`config.mk`:
```
export PLATFORM = ihp-sg13g2
export DESIGN_NAME = multicycle_controller
export DESIGN_NICKNAME = d
export VERILOG_FILES = /design/src/rtl/multicycle_controller_pkg.sv /design/src/rtl/mem_wait_timer.sv /design/src/rtl/multicycle_controller.sv
export SDC_FILE = /design/constraint.sdc
export NUM_CORES = 1
export LEC_CHECK = 0
export BUFFER_PORTS_ARGS = -buffer_cell sg13g2_buf_2
export CAP_MARGIN = 20
export CORE_UTILIZATION = 56
export DETAILED_ROUTE_END_ITERATION = 7
export PLACE_DENSITY_LB_ADDON = 0.05
export SYNTH_ARGS = -nofsm -noshare
export SYNTH_HDL_FRONTEND = slang
export SYNTH_SLANG_ARGS = --single-unit
```
`constraint.sdc`:
```
create_clock -name clk -period 1.45 [get_ports clk]
set_input_delay 0.145 -clock clk [delete_from_list [all_inputs] [get_ports clk]]
set_output_delay 0.145 -clock clk [all_outputs]
set_load 0.01 [all_outputs]
```
`src/rtl/multicycle_controller_pkg.sv`:
```
`default_nettype none
// ----------------------------------------------------------------------------
// multicycle_controller_pkg : opcode, state and mux-select encodings
// Revision 1.0
// ----------------------------------------------------------------------------
package multicycle_controller_pkg;

  typedef enum logic [6:0] {
    rTypeInstruction  = 7'b0110011,
    iTypeInstruction  = 7'b0010011,
    loadInstruction   = 7'b0000011,
    storeInstruction  = 7'b0100011,
    branchInstruction = 7'b1100011,
    jalInstruction    = 7'b1101111,
    jalrInstruction   = 7'b1100111,
    luiInstruction    = 7'b0110111,
    auipcInstruction  = 7'b0010111
  } opcode_t;

  typedef enum logic [2:0] {
    S_IDLE      = 3'd0,
    S_FETCH     = 3'd1,
    S_DECODE    = 3'd2,
    S_EXECUTE   = 3'd3,
    S_MEMORY    = 3'd4,
    S_WRITEBACK = 3'd5,
    S_FAULT     = 3'd6
  } ctrl_state_t;

  typedef enum logic [1:0] {
    PC_SRC_PLUS4 = 2'd0,
    PC_SRC_ALU   = 2'd1,
    PC_SRC_JALR  = 2'd2
  } pc_src_t;

  typedef enum logic [1:0] {
    WB_ALU = 2'd0,
    WB_MEM = 2'd1,
    WB_PC4 = 2'd2,
    WB_IMM = 2'd3
  } wb_sel_t;

  typedef enum logic [1:0] {
    ALU_A_RS1   = 2'd0,
    ALU_A_OLDPC = 2'd1,
    ALU_A_ZERO  = 2'd2
  } alu_a_sel_t;

  // Rejects opcodes outside RV32I and the reserved branch/load/store funct3 codes.
  function automatic logic is_legal(input opcode_t op, input logic [2:0] f3);
    logic ok;
    case (op)
      rTypeInstruction, iTypeInstruction, jalInstruction, jalrInstruction,
      luiInstruction, auipcInstruction: ok = 1'b1;
      branchInstruction: ok = (f3 != 3'd2) && (f3 != 3'd3);
      loadInstruction:   ok = !((f3 == 3'd3) || (f3 == 3'd6) || (f3 == 3'd7));
      storeInstruction:  ok = (f3 <= 3'd2);
      default:           ok = 1'b0;
    endcase
    return ok;
  endfunction

endpackage
`default_nettype wire

```
`src/rtl/mem_wait_timer.sv`:
```
`default_nettype none
// ----------------------------------------------------------------------------
// mem_wait_timer : counts cycles a memory request waits; flags the last one
// Revision 1.0
// ----------------------------------------------------------------------------
module mem_wait_timer #(
  parameter int MEM_TIMEOUT = 16
) (
  input  logic clk,
  input  logic rst,
  input  logic clr,
  input  logic en,
  output logic expired
);

  generate
    if (MEM_TIMEOUT > 0) begin : g_timer
      localparam int CW = $clog2(MEM_TIMEOUT + 1);
      localparam logic [CW-1:0] C_LAST = CW'(MEM_TIMEOUT - 1);

      logic [CW-1:0] count_q;
      logic [CW-1:0] count_d;

      always_comb begin
        count_d = count_q;
        if (clr) begin
          count_d = '0;
        end else if (en) begin
          count_d = count_q + CW'(1);
        end
      end

      always_ff @(posedge clk) begin
        if (rst) begin
          count_q <= '0;
        end else begin
          count_q <= count_d;
        end
      end

      // Asserted during the MEM_TIMEOUT-th consecutive waiting cycle.
      assign expired = en && (count_q == C_LAST);
    end else begin : g_no_timer
      assign expired = 1'b0;
    end
  endgenerate

endmodule
`default_nettype wire

```
`src/rtl/multicycle_controller.sv`:
```
`default_nettype none
// ----------------------------------------------------------------------------
// multicycle_controller : RV32I multi-cycle control FSM
// Revision 1.0
// ----------------------------------------------------------------------------
module multicycle_controller
  import multicycle_controller_pkg::*;
#(
  parameter int MEM_TIMEOUT   = 16,
  parameter int RESET_PC_HOLD = 1
) (
  input  logic        clk,
  input  logic        rst,
  input  opcode_t     opcode,
  input  logic [2:0]  funct3,
  input  logic        branchTaken,
  input  logic        memReady,
  output logic        memReq,
  output logic        memWe,
  output logic        memAddrSel,
  output logic        irWrite,
  output logic        pcWrite,
  output logic [1:0]  pcSrc,
  output logic        regWrite,
  output logic [1:0]  wbSel,
  output logic [1:0]  aluASel,
  output logic        aluBSel,
  output logic        aluFunctEn,
  output logic [31:0] retired,
  output logic        fault
);

  localparam int HOLD_LAST = (RESET_PC_HOLD > 1) ? RESET_PC_HOLD - 1 : 0;
  localparam int HW        = (HOLD_LAST > 0) ? $clog2(HOLD_LAST + 1) : 1;
  localparam logic [HW-1:0] C_HOLD_LAST = HW'(HOLD_LAST);

  ctrl_state_t   state_q, state_d;
  opcode_t       opcode_q, opcode_d;
  logic [HW-1:0] idle_cnt_q, idle_cnt_d;
  logic [31:0]   retired_q, retired_d;
  logic          fault_q, fault_d;
  logic          retire;
  logic          timer_en;
  logic          timer_expired;

  // The counter runs only while a request is outstanding and unanswered.
  assign timer_en = ((state_q == S_FETCH) || (state_q == S_MEMORY)) && !memReady && !rst;

  mem_wait_timer #(
    .MEM_TIMEOUT(MEM_TIMEOUT)
  ) u_timer (
    .clk    (clk),
    .rst    (rst),
    .clr    (!timer_en),
    .en     (timer_en),
    .expired(timer_expired)
  );

  always_comb begin
    state_d    = state_q;
    opcode_d   = opcode_q;
    idle_cnt_d = idle_cnt_q;
    memReq     = 1'b0;
    memWe      = 1'b0;
    memAddrSel = 1'b0;
    irWrite    = 1'b0;
    pcWrite    = 1'b0;
    pcSrc      = PC_SRC_PLUS4;
    regWrite   = 1'b0;
    wbSel      = WB_ALU;
    aluASel    = ALU_A_RS1;
    aluBSel    = 1'b0;
    aluFunctEn = 1'b0;
    retire     = 1'b0;
    if (!rst) begin
      case (state_q)
        S_IDLE: begin
          if (idle_cnt_q == C_HOLD_LAST) state_d = S_FETCH;
          else                           idle_cnt_d = idle_cnt_q + HW'(1);
        end
        S_FETCH: begin
          memReq = 1'b1;
          if (memReady) begin
            irWrite = 1'b1;
            state_d = S_DECODE;
          end else if (timer_expired) begin
            state_d = S_FAULT;
          end
        end
        S_DECODE: begin
          opcode_d = opcode;
          state_d  = is_legal(opcode, funct3) ? S_EXECUTE : S_FAULT;
        end
        S_EXECUTE: begin
          state_d = S_WRITEBACK;
          case (opcode_q)
            rTypeInstruction: aluFunctEn = 1'b1;
            iTypeInstruction: begin
              aluBSel    = 1'b1;
              aluFunctEn = 1'b1;
            end
            loadInstruction, storeInstruction: begin
              aluBSel = 1'b1;
              state_d = S_MEMORY;
            end
            branchInstruction: begin
              aluASel = ALU_A_OLDPC;
              aluBSel = 1'b1;
              pcWrite = 1'b1;
              pcSrc   = branchTaken ? PC_SRC_ALU : PC_SRC_PLUS4;
              retire  = 1'b1;
              state_d = S_FETCH;
            end
            jalInstruction, auipcInstruction: begin
              aluASel = ALU_A_OLDPC;
              aluBSel = 1'b1;
            end
            jalrInstruction: aluBSel = 1'b1;
            default: ;
          endcase
        end
        S_MEMORY: begin
          memReq     = 1'b1;
          memAddrSel = 1'b1;
          memWe      = (opcode_q == storeInstruction);
          if (memReady) begin
            if (opcode_q == storeInstruction) begin
              pcWrite = 1'b1;
              retire  = 1'b1;
              state_d = S_FETCH;
            end else begin
              state_d = S_WRITEBACK;
            end
          end else if (timer_expired) begin
            state_d = S_FAULT;
          end
        end
        S_WRITEBACK: begin
          regWrite = 1'b1;
          pcWrite  = 1'b1;
          retire   = 1'b1;
          state_d  = S_FETCH;
          case (opcode_q)
            loadInstruction: wbSel = WB_MEM;
            jalInstruction: begin
              wbSel = WB_PC4;
              pcSrc = PC_SRC_ALU;
            end
            jalrInstruction: begin
              wbSel = WB_PC4;
              pcSrc = PC_SRC_JALR;
            end
            luiInstruction: wbSel = WB_IMM;
            default: ;
          endcase
        end
        S_FAULT: ;
        default: state_d = S_FAULT;
      endcase
    end
    retired_d = retired_q + {31'd0, retire};
    fault_d   = fault_q | (state_d == S_FAULT);
  end

  always_ff @(posedge clk) begin
    if (rst) begin
      state_q    <= S_IDLE;
      opcode_q   <= rTypeInstruction;
      idle_cnt_q <= '0;
      retired_q  <= '0;
      fault_q    <= 1'b0;
    end else begin
      state_q    <= state_d;
      opcode_q   <= opcode_d;
      idle_cnt_q <= idle_cnt_d;
      retired_q  <= retired_d;
      fault_q    <= fault_d;
    end
  end

  assign retired = retired_q;
  assign fault   = fault_q;

endmodule
`default_nettype wire

```
# --- Word level (Yosys, flattened, before mapping) ---
# Index checks and enable logic that the tools add are counted.
totals:
  out_inout_bits: 47
  elab_cells: 108
  in_bits: 14
  reg_bits: 49
classes:
  eq_ne: 31
  bitwise: 2
  n_addsub: 3
  magnitude_cmp: 1
  n_reduce_logical: 19
  n_mux: 46
op_table:
  columns: ["operator", "count"]
  rows:
  - ["$eq A7 B6 Y1 const B", 6]
  - ["$eq A7 B7 Y1 const B", 6]
  - ["$add A32 B1 Y32", 1]
  - ["$mux W1", 29]
  - ["$eq A7 B5 Y1 const B", 4]
  - ["$mux W3", 7]
  - ["$pmux W3 S7", 1]
  - ["$eq A3 B3 Y1 const B", 6]
  - ["$eq A7 B2 Y1 const B", 2]
  - ["$reduce_or A2 Y1", 5]
  - ["$eq A3 B2 Y1 const B", 3]
  - ["$pmux W2 S2", 2]
  - ["$reduce_or A7 Y1", 1]
  - ["$mux W2", 3]
  - ["$ne A3 B2 Y1 const B", 2]
  - ["$pmux W2 S3", 1]
  - ["$pmux W3 S2", 1]
  - ["$reduce_or A6 Y1", 1]
  - ["$add A5 B1 Y5 const B", 1]
  - ["$eq A5 B4 Y1 const B", 1]
  - ["$logic_and A1 B1 Y1", 4]
  - ["$pmux W1 S4", 1]
  - ["$eq A3 B1 Y1 const B", 1]
  - ["$le A3 B2 Y1 const B", 1]
  - ["other kinds (8)", 12]

# --- Depth between registers and ports, before layout ---
# Gate-level depths: netlist of run 1.
depth:
  word_depth: 12
  mapped_depth: 8
  mapped_depth_nobuf: 5

# --- Hierarchy ---
# Synthesis of run 1 repeated with hierarchy kept, for this count alone.
unflattened:
  hier_cells: 378
  area_unflattened_um2: 5722.6
by_module_without_submodules:
  columns: ["module", "cells_each", "instances", "seq_area_each_um2", "area_each_um2"]
  rows:
  - ["multicycle_controller", 355, 1, 2106.5, 5305.3]
  - ["mem_wait_timer", 23, 1, 244.9, 417.3]

# --- Worst setup path after synthesis of run 1 ---
# No wires, ideal clock.
synth_timing:
  path_kind: "register to register"
  startpoint: "reg retired_q[4], in the netlist retired[4]"
  endpoint: "reg retired_q[27], in the netlist retired[27]"
  required_time_ns: 1.328
  setup_ns: 0.122
  stages_incl_launch_ff: 6
  period_less_slack_ns: 1.309
  slack_ns: 0.141
  n_path_buf: 0
  arrival_ns: 1.187
  cell_sequence: "dfrbpq_1 nand4_1 nor4_2 nand2_2 nor4_2 mux2_1"
synth_via:
  elab_chain_len: 1
synth_lines:
  columns: ["element", "line_no", "text"]
  rows:
  - ["from (decl)", "multicycle_controller.sv:40", "logic [31:0] retired_q, retired_d;"]
  - ["from (signal assigned)", "multicycle_controller.sv:176", "retired_q <= retired_d;"]
  - ["$add A32 B1 Y32", "multicycle_controller.sv:161", "retired_d = retired_q + {31'd0, retire};"]
# Every way passes these cells.
# A chain may end at the register's enable or synchronous reset.

# --- Worst setup path in the final report of run 1 ---
layout_timing:
  startpoint: "reg state_q[2]"
  endpoint: "out pcSrc[0]"
layout_via:
  elab_chain_len: 3
  elab_cells_between_ends: 4
  cone_classes: "eq/ne: 2; mux: 2"
layout_lines:
  columns: ["element", "line_no", "text"]
  rows:
  - ["from (decl)", "multicycle_controller.sv:37", "ctrl_state_t state_q, state_d;"]
  - ["from (signal assigned)", "multicycle_controller.sv:173", "state_q <= state_d;"]
  - ["$eq A3 B3 Y1 / $eq A3 B2 Y1 (equally long branches)", "multicycle_controller.sv:76", "case (state_q)"]
  - ["$pmux W2 S2 (*)", "multicycle_controller.sv:76", null]
  - ["$mux W2 (*)", "multicycle_controller.sv:75", "if (!rst) begin"]
  - ["to (decl)", "multicycle_controller.sv:23", "output logic [1:0] pcSrc,"]
# Mark *: on every way between the ends. The rest lies on a longest branch, timed or not.

==> impl_metrics.tcl, run 1 <==
set metrics [dict create \
    clock_sinks 48 \
    fillers 492 \
    pwr-share-clk 0.199 \
    ioPinCount 61 \
    setup_tns_ps 0 \
    fin_util 0.704 \
    fin_nets 529 \
    peakVddDrop_mv 3.23 \
    cts_max_level 3 \
    crit_path_end_kind "primary output" \
    die_area_um2 18600 \
    p_total_w 0.00254 \
    syn2layout_area_growth_pct 21.3 \
    route.vias.total 2800 \
    initial_core_util 0.581 \
    p_per_area_nw_per_um2 364 \
    gp_congestion 0.514 \
    dp_hpwl_um 8270 \
    antenna_found_initial 0 \
    fin_crit_sh 0.939 \
    grt_pass1_vias 2848 \
    syn_area_per_cell_um2 15.5 \
    clk_pin_slew_ps 50 \
    final_cell_area_um2 6980 \
    slew_headroom 0.884 \
    finalCriticalPeriod_ps 1360 \
    cts_hold_buffers 0 \
    worst_pin_slew_ps 291 \
    ys_ff_latch 48 \
    fp.coreArea_um2 9910 \
    final_max_slew_viol_count 0 \
    dpl_cell_area_um2 6740 \
    grt_start_max_net_pins 9 \
    cts_buffer_depth 2 \
    cap_violations 0 \
    p_leak_nw 215 \
    io_buffer_count 59 \
    worstPathCellList "inv_1 > nor4_2 > buf_2 > and4_1 > nand2_1 > a21oi_1 > buf_2" \
    clock_latency_ps 230 \
    syn_inst 370 \
    required_ps 1310 \
    crit_type "flop to primary output" \
    seqPwrFrac 0.714 \
    grt_pass1_wl_um 16700 \
    startpoint_type "flop" \
    critPathSlowestCell "dfrbpq_2" \
    drc 0 \
    yosysWarnings 1 \
    outcome "finished clean" \
    setup_viol 0 \
    vias_per_cell 5.46 \
    final_common_cell "buf_2" \
    drive_gt1_frac 0.205 \
    root_buffer "buf_4" \
    grt-ovfl-total 0 \
    cts_tree "done" \
    drv_fanout 0 \
    p_switching_w 0.000420 \
    arrival_ps 1220 \
    worstPathMaxFanout 5 \
    yosysUniqueCellTypes 33 \
    row_count 26 \
    layout_common_cells "67 x buf_2, 57 x nor2_1, 48 x tiehi" \
    syn_area_um2 5750 \
    die_x_um 136 \
    ant_nets 0 \
    totalWireLength_um 10400 \
    drt_first_pass_iters 4 \
    combPwrFrac 0.087 \
    numCtsBuffers 9 \
    synth-seq-area-share 0.409 \
    wl_per_cell_um 20.2 \
    min_path_type "input pin to flop" \
    p_sw_frac 0.165 \
    hold_ws_ps 104 \
    diodes 0 \
    slowest_delay_ps 210 \
    initialDrtViolationCount 220 \
    cp_common_cell "buf_2" \
    grt_use_total 0.0790 \
    max_freq_ghz 0.735 \
    finalHoldViolCount 0 \
    die_h_um 136 \
    finClkSkew_ps 6.68 \
    tap_cells 0 \
    p_int_w 0.00212 \
]
==> Yosys cell counts, drive strengths merged <==
cell	instances	area, um^2
a21o	3	38.1
tielo	1	7.26
mux2	33	599
a221oi	4	58.1
or3	3	38.1
or2	6	54.4
tiehi	1	7.26
xor2	3	43.5
or4	1	14.5
nor4	21	370
and3	2	25.4
nor3	23	230
dfrbpq	48	2350
and4	6	87.1
inv	16	87.1
nand4	10	109
nor2	58	421
nand2b	9	81.6
nand2	20	149
nor2b	33	299
a21oi	10	90.7
o21ai	7	63.5
nand3	12	109
nand3b	3	38.1
buf	23	238
xnor2	3	43.5
and2	11	99.8
==> flip-flops by register name, indices dropped and copies added (netlist names) <==
name / cells
opcode_q: 7
retired: 32
u_timer.g_timer.count_q: 5
fault: 1
state_q: 3
==> power groups by stage <==
| stage | combinational [W] | clock (W) | sequential, W |
|---|---|---|---|
| 2_1_floorplan | 0.000155 | 0 | 0.00183 |
| 3_3_place_gp | 0.000206 | 0 | 0.00184 |
| 3_5_place_dp | 0.000211 | 0 | 0.00184 |
| 4_1_cts | 0.000213 | 0.000529 | 0.00181 |
| 5_1_grt | 0.000248 | 0.000578 | 0.00181 |
| 6_report | 0.000221 | 0.000505 | 0.00182 |
==> through the flow <==
stage | std cells | worst slack [ps]
after floorplan | 417 | 141
after global placement | 496 | 28.9
after detailed placement | 496 | 8.93
after CTS | 505 | 18.8
after global routing | 513 | -13.1
final | 513 | 88.8
==> routing by layer <==
metal / vias to the layer above / GRT usage / wire length (um)
Metal1: 1551 / - / -
Metal2: 1187 / 0.204 / 5700
Metal3: 62 / 0.120 / 4350
Metal4: 0 / 0.00178 / 335
Metal5: - / 0 / 0
==> path summary, 6_finish.rpt <==
check                                               from                        to  slack, ps  cells after the start
worst max-delay path               state_q[2]$_SDFF_PP0_                  pcSrc[0]         90                      7
worst min-delay path                           opcode[2]  opcode_q[2]$_SDFFE_PP0P_        100                      3
worst max register to register  opcode_q[6]$_SDFFE_PP0P_    retired[31]$_SDFF_PP0_        100                      7
worst min register to register          fault$_SDFF_PP0_          fault$_SDFF_PP0_        310                      2
==> layout make-up <==
type / count / area, um^2 / share of cell area
repair buffers: 110 / 960 / 0.138
inverters: 16 / 88.9 / 0.0127
tie cells: 49 / 356 / 0.0510
multi-input cells: 281 / 3080 / 0.442
flip-flops and latches: 48 / 2360 / 0.338
clock buffers: 9 / 131 / 0.0187
==> critical path: cells and delay by family (launching register included) <==
family / cells / cell delay (ps)
AO/OA/AOI/OAI: 1 / 80
flip-flops: 1 / 210
buffers and inverters: 3 / 290
AND/OR/NAND/NOR: 3 / 410
==> cell families after synthesis <==
logic type      share of synthesized area
compound gates                     0.0435
xor+xnor                           0.0151
buf+inv                            0.0564
flops                               0.409
mux                                 0.104
other cells                       0.00252
simple gates                        0.370
==> repair_timing <==
item / in CTS / in global routing
pin swaps: 0 / 6
setup buffers: 0 / 8
cloned: 0 / 0
resized for setup: 2 / 12
setup endpoints to repair: 3 / 28
Note: power is estimated with default switching activity, not from simulation.
==> run 2, diff against run 1 <==
--- a/config.mk
+++ b/config.mk
@@ -6,8 +6,8 @@
 export NUM_CORES = 1
 export LEC_CHECK = 0
 export BUFFER_PORTS_ARGS = -buffer_cell sg13g2_buf_2
-export CAP_MARGIN = 20
 export CORE_UTILIZATION = 56
+export CTS_CLUSTER_SIZE = 5
 export DETAILED_ROUTE_END_ITERATION = 7
 export PLACE_DENSITY_LB_ADDON = 0.05
 export SYNTH_ARGS = -nofsm -noshare
==> constraint.sdc (replaced) <==
create_clock -name clk -period 1.7 [get_ports clk]
set_input_delay 0.17 -clock clk [delete_from_list [all_inputs] [get_ports clk]]
set_output_delay 0.17 -clock clk [all_outputs]
set_load 0.01 [all_outputs]
==> impl_metrics.tcl, run 2 (synthesized netlist as in run 1, its figures left out) <==
set metrics [dict create \
    outcome "finished clean" \
    crit_path_end_kind "primary output" \
    grt_pass1_wl_um 16700 \
    p_sw_frac 0.163 \
    die_x_um 136 \
    slew_headroom 0.892 \
    clk_pin_slew_ps 40 \
    wl_metal4_um 222 \
    die_h_um 136 \
    drt_first_pass_iters 4 \
    setup_viol 0 \
    vias_per_cell 5.56 \
    fp.coreArea_um2 9910 \
    clock_latency_ps 230 \
    root_buffer "buf_4" \
    grt_pass1_vias 2789 \
    finClkSkew_ps 4.16 \
    cts_resized 0 \
    drive_gt1_frac 0.179 \
    antenna_found_initial 0 \
    metal2_length_um 5530 \
    startpoint_type "flop" \
    final_max_slew_viol_count 0 \
    grt_setup_unrepaired "no" \
    initialDrtViolationCount 159 \
    worstPathCellList "inv_1 > nor4_2 > buf_1 > and4_1 > nand2_1 > a21oi_1 > buf_2" \
    largest_reg_flops 32 \
    p_leak_nw 217 \
    row_count 26 \
    worst_pin_slew_ps 271 \
    grt-ovfl-total 0 \
    min_path_type "input pin to flop" \
    tap_cells 0 \
    numCtsBuffers 9 \
    final_common_cell "buf_2" \
    cts_buffer_depth 2 \
    grt_start_max_net_pins 9 \
    p_int_w 0.00180 \
    seqPwrFrac 0.719 \
    worstPathMaxFanout 8 \
    gp_congestion 0.516 \
    cts_tree "done" \
    grt_use_total 0.0785 \
    layout_common_cells "62 x buf_2, 58 x nor2_1, 48 x dfrbpq_1, 48 x tiehi" \
    p_switching_w 0.000351 \
    dp_hpwl_um 8160 \
    finalCriticalPeriod_ps 1580 \
    setup_tns_ps 0 \
    wl_per_cell_um 20.6 \
    route.vias.total 2764 \
    dr_wl_metal3_um 4460 \
    hold_ws_ps 134 \
    drv_fanout 0 \
    drc 0 \
    slowest_delay_ps 270 \
    die_area_um2 18600 \
    ant_nets 0 \
    syn2layout_area_growth_pct 18.0 \
    finalHoldViolCount 0 \
    arrival_ps 1410 \
    max_freq_ghz 0.631 \
    initial_core_util 0.581 \
    ioPinCount 61 \
    totalWireLength_um 10200 \
    combPwrFrac 0.082 \
    p_per_area_nw_per_um2 317 \
    clock_sinks 48 \
    fin_nets 513 \
    fin_crit_sh 0.932 \
    crit_type "flop to primary output" \
    fin_util 0.685 \
    cap_violations 0 \
    pwr-share-clk 0.199 \
    critPathSlowestCell "dfrbpq_1" \
    cts_max_level 3 \
    diodes 0 \
    peakVddDrop_mv 3.20 \
    io_buffer_count 59 \
    required_ps 1530 \
]
run 2: cell count changes in the layout (fill, tap and decap cells not counted), sizes merged:
cell	before	now
buf	119	103
run 2: final cells by class:
class | count | area (um^2)
Inverter | 16 | 87.1
Tie cell | 49 | 356
Fill cell | 525 | 3120
Clock buffer | 9 | 131
Sequential cell | 48 | 2350
Timing Repair Buffer | 94 | 802
Multi-Input combinational cell | 281 | 3060
run 2: final timing paths:
path,startpoint,slack [ps],to,depth (start not counted)
max,state_q[0]$_SDFF_PP0_,120,pcSrc[0],7
min,opcode[3],130,opcode_q[3]$_SDFFE_PP0P_,3
max reg2reg,retired[3]$_SDFF_PP0_,160,retired[21]$_SDFF_PP0_,6
min reg2reg,fault$_SDFF_PP0_,310,fault$_SDFF_PP0_,2
run 2: worst max-delay path: cells and delay by family (launching register included):
kind | cells | cell delay (ps)
and+or+nand+nor | 3 | 440
DFF | 1 | 270
buffers and inverters | 3 | 390
AOI/OAI and AO/OA | 1 | 90
run 2: routing by layer:
layer / track usage / share of wire / up-vias
Metal1: - / - / 1518
Metal2: 0.203 / 0.54 / 1187
Metal3: 0.120 / 0.44 / 57
Metal4: 0 / 0.022 / 2
Metal5: 0 / 0.00059 / -
run 2: through the flow:
step | std cells | setup WS [ps] | total power [W] | cell area [um^2]
2_1_floorplan | 417 | 391 | 0.00170 | 6090
3_3_place_gp | 486 | 165 | 0.00174 | 6640
3_5_place_dp | 486 | 133 | 0.00174 | 6640
4_1_cts | 497 | 124 | 0.00217 | 6790
5_1_grt | 497 | 3.52 | 0.00223 | 6790
6_report | 497 | 115 | 0.00215 | 6790
run 2: what timing repair did:
item	CTS	global route
hold buffers	0	0
setup buffers	2	0
setup endpoints to repair	1	0
run 2: power groups by stage:
stage | clock network (W) | registers [W] | logic (W)
final | 0.000428 | 0.00155 | 0.000177
after global routing | 0.000489 | 0.00155 | 0.000199
after CTS | 0.000449 | 0.00155 | 0.000175
after detailed placement | 0 | 0.00157 | 0.000174
after global placement | 0 | 0.00157 | 0.000171
after floorplan | 0 | 0.00156 | 0.000132
==> run 3, diff against run 2 <==
--- a/config.mk
+++ b/config.mk
@@ -6,6 +6,7 @@
 export NUM_CORES = 1
 export LEC_CHECK = 0
 export BUFFER_PORTS_ARGS = -buffer_cell sg13g2_buf_2
+export CORE_ASPECT_RATIO = 1.4
 export CORE_UTILIZATION = 56
 export CTS_CLUSTER_SIZE = 5
 export DETAILED_ROUTE_END_ITERATION = 7
==> constraint.sdc (replaced) <==
create_clock -name clk -period 2.02 [get_ports clk]
set_input_delay 0.202 -clock clk [delete_from_list [all_inputs] [get_ports clk]]
set_output_delay 0.202 -clock clk [all_outputs]
set_load 0.01 [all_outputs]
==> impl_metrics.tcl, run 3 (synthesized netlist as in run 1, its figures left out) <==
set metrics [dict create \
    min_path_type "input pin to flop" \
    finalCriticalPeriod_ps 1750 \
    clk_pin_slew_ps 50 \
    io_buffer_count 59 \
    dp_hpwl_um 8340 \
    grt-ovfl-total 0 \
    finalHoldViolCount 0 \
    wl_per_cell_um 21.2 \
    setup_slack_ps 273 \
    post-cts-setup-buffer-count 0 \
    startpoint_type "flop" \
    drt_first_pass_iters 4 \
    totalWireLength_um 10400 \
    pwr-share-clk 0.202 \
    ioPinCount 61 \
    min_from "opcode[2]" \
    initial_core_util 0.578 \
    antenna_found_initial 0 \
    clock_sinks 48 \
    die_area_um2 18700 \
    p_int_w 0.00151 \
    seq_area_um2 2350 \
    fp.coreArea_um2 9960 \
    place_ws_ps 384 \
    finClkSkew_ps 8.14 \
    row_count 31 \
    grt_setup_unrepaired "no" \
    syn2layout_area_growth_pct 16.8 \
    drc 0 \
    gp_congestion 0.524 \
    largest_reg_flops 32 \
    cts_max_level 3 \
    fin_nets 505 \
    route.vias.total 2731 \
    combPwrFrac 0.080 \
    grt_pass1_vias 2817 \
    grt_start_max_net_pins 9 \
    max_freq_ghz 0.572 \
    setup_tns_ps 0 \
    drive_gt1_frac 0.174 \
    tap_cells 0 \
    p_per_area_nw_per_um2 270 \
    worstPathMaxFanout 8 \
    outcome "finished clean" \
    ant_nets 0 \
    final_common_cell "buf_2" \
    vias_per_cell 5.58 \
    layout_common_cells "59 x buf_2, 58 x nor2_1, 48 x dfrbpq_1, 48 x tiehi" \
    timing.rr.start "state_q[0]$_SDFF_PP0_" \
    fillers 516 \
    final_max_slew_viol_count 0 \
    required_ps 1820 \
    die_h_um 155 \
    drv_fanout 0 \
    cts_hold_buffers 0 \
    p_sw_frac 0.167 \
    final_cell_area_um2 6720 \
    dpl_cell_area_um2 6590 \
    crit_path_start "opcode_q[4]$_SDFFE_PP1P_" \
    peakVddDrop_mv 5.05 \
    clock_latency_ps 230 \
    initialDrtViolationCount 128 \
    setup_viol 0 \
    crit_type "flop to primary output" \
    p_leak_nw 227 \
    cts_resized 0 \
    seqPwrFrac 0.717 \
    cap_violations 0 \
    grt_use_total 0.0815 \
    grt_pass1_wl_um 17500 \
    cp_num_buf_inv 3 \
    multiInputGateArea_um2 3060 \
    numCtsBuffers 9 \
    fin_crit_sh 0.865 \
    worstPathCellList "nand3b_1 > nor2_1 > a221oi_1 > buf_1 > inv_1 > buf_2" \
    worst_pin_slew_ps 467 \
    slowest_delay_ps 420 \
    p_switching_w 0.000303 \
    cts_buffer_depth 2 \
    slew_headroom 0.814 \
    critPathSlowestCell "a221oi_1" \
    cts_tree "done" \
    diodes 0 \
    arrival_ps 1550 \
    crit_path_end_kind "primary output" \
    root_buffer "buf_4" \
    path_delay_family "buffers and inverters" \
    die_x_um 121 \
]
==> run 3: changes by cell type in the layout (fill, tap and decap cells not counted), sizes merged <==
| cell | change |
|---|---|
| buf | -8 |
==> run 3: tightest hold or removal path, cell delays in order <==
cell     delay [ps]
buf_2            70
nand2_1          30
a21oi_1          50
==> run 3: worst paths after layout <==
check | slack [ps] | endpoint | cells past startpoint
hold reg to reg | 310 | fault$_SDFF_PP0_ | 2
setup reg to reg | 380 | retired[30]$_SDFF_PP0_ | 6
setup / recovery | 270 | pcWrite | 6
hold / removal | 150 | opcode_q[2]$_SDFFE_PP0P_ | 3
==> run 3: per-stage QoR <==
stage / utilization / power [W] / std cells / hold WS (ps)
3_3_place_gp: 0.662 / 0.00146 / 480 / 291
4_1_cts: 0.675 / 0.00183 / 489 / 132
2_1_floorplan: - / 0.00143 / 417 / 282
5_1_grt: 0.675 / 0.00189 / 489 / 132
3_5_place_dp: 0.662 / 0.00146 / 480 / 299
6_report: 0.675 / 0.00182 / 489 / 146
==> run 3: metal layers <==
metal	track usage	up-vias	wire length [um]
Metal4	0	0	336
Metal2	0.220	1172	5850
Metal3	0.117	57	4190
Metal1	-	1502	-
Metal5	0	-	0
==> run 3: power by group through the flow <==
stage / Combinational [W] / Clock, W / Sequential [W]
detailed placement: 0.000144 / 0 / 0.00132
global route: 0.000166 / 0.000421 / 0.00130
finish: 0.000146 / 0.000368 / 0.00130
global placement: 0.000140 / 0 / 0.00132
floorplan: 0.000111 / 0 / 0.00132
CTS: 0.000145 / 0.000385 / 0.00130
==> run 3: area by class of cell <==
class	instances	share of cell area
flip-flops and latches	48	0.350
repair buffers	86	0.109
inverters	16	0.0130
tie cells	49	0.0529
multi-input cells	281	0.456
clock buffers	9	0.0194
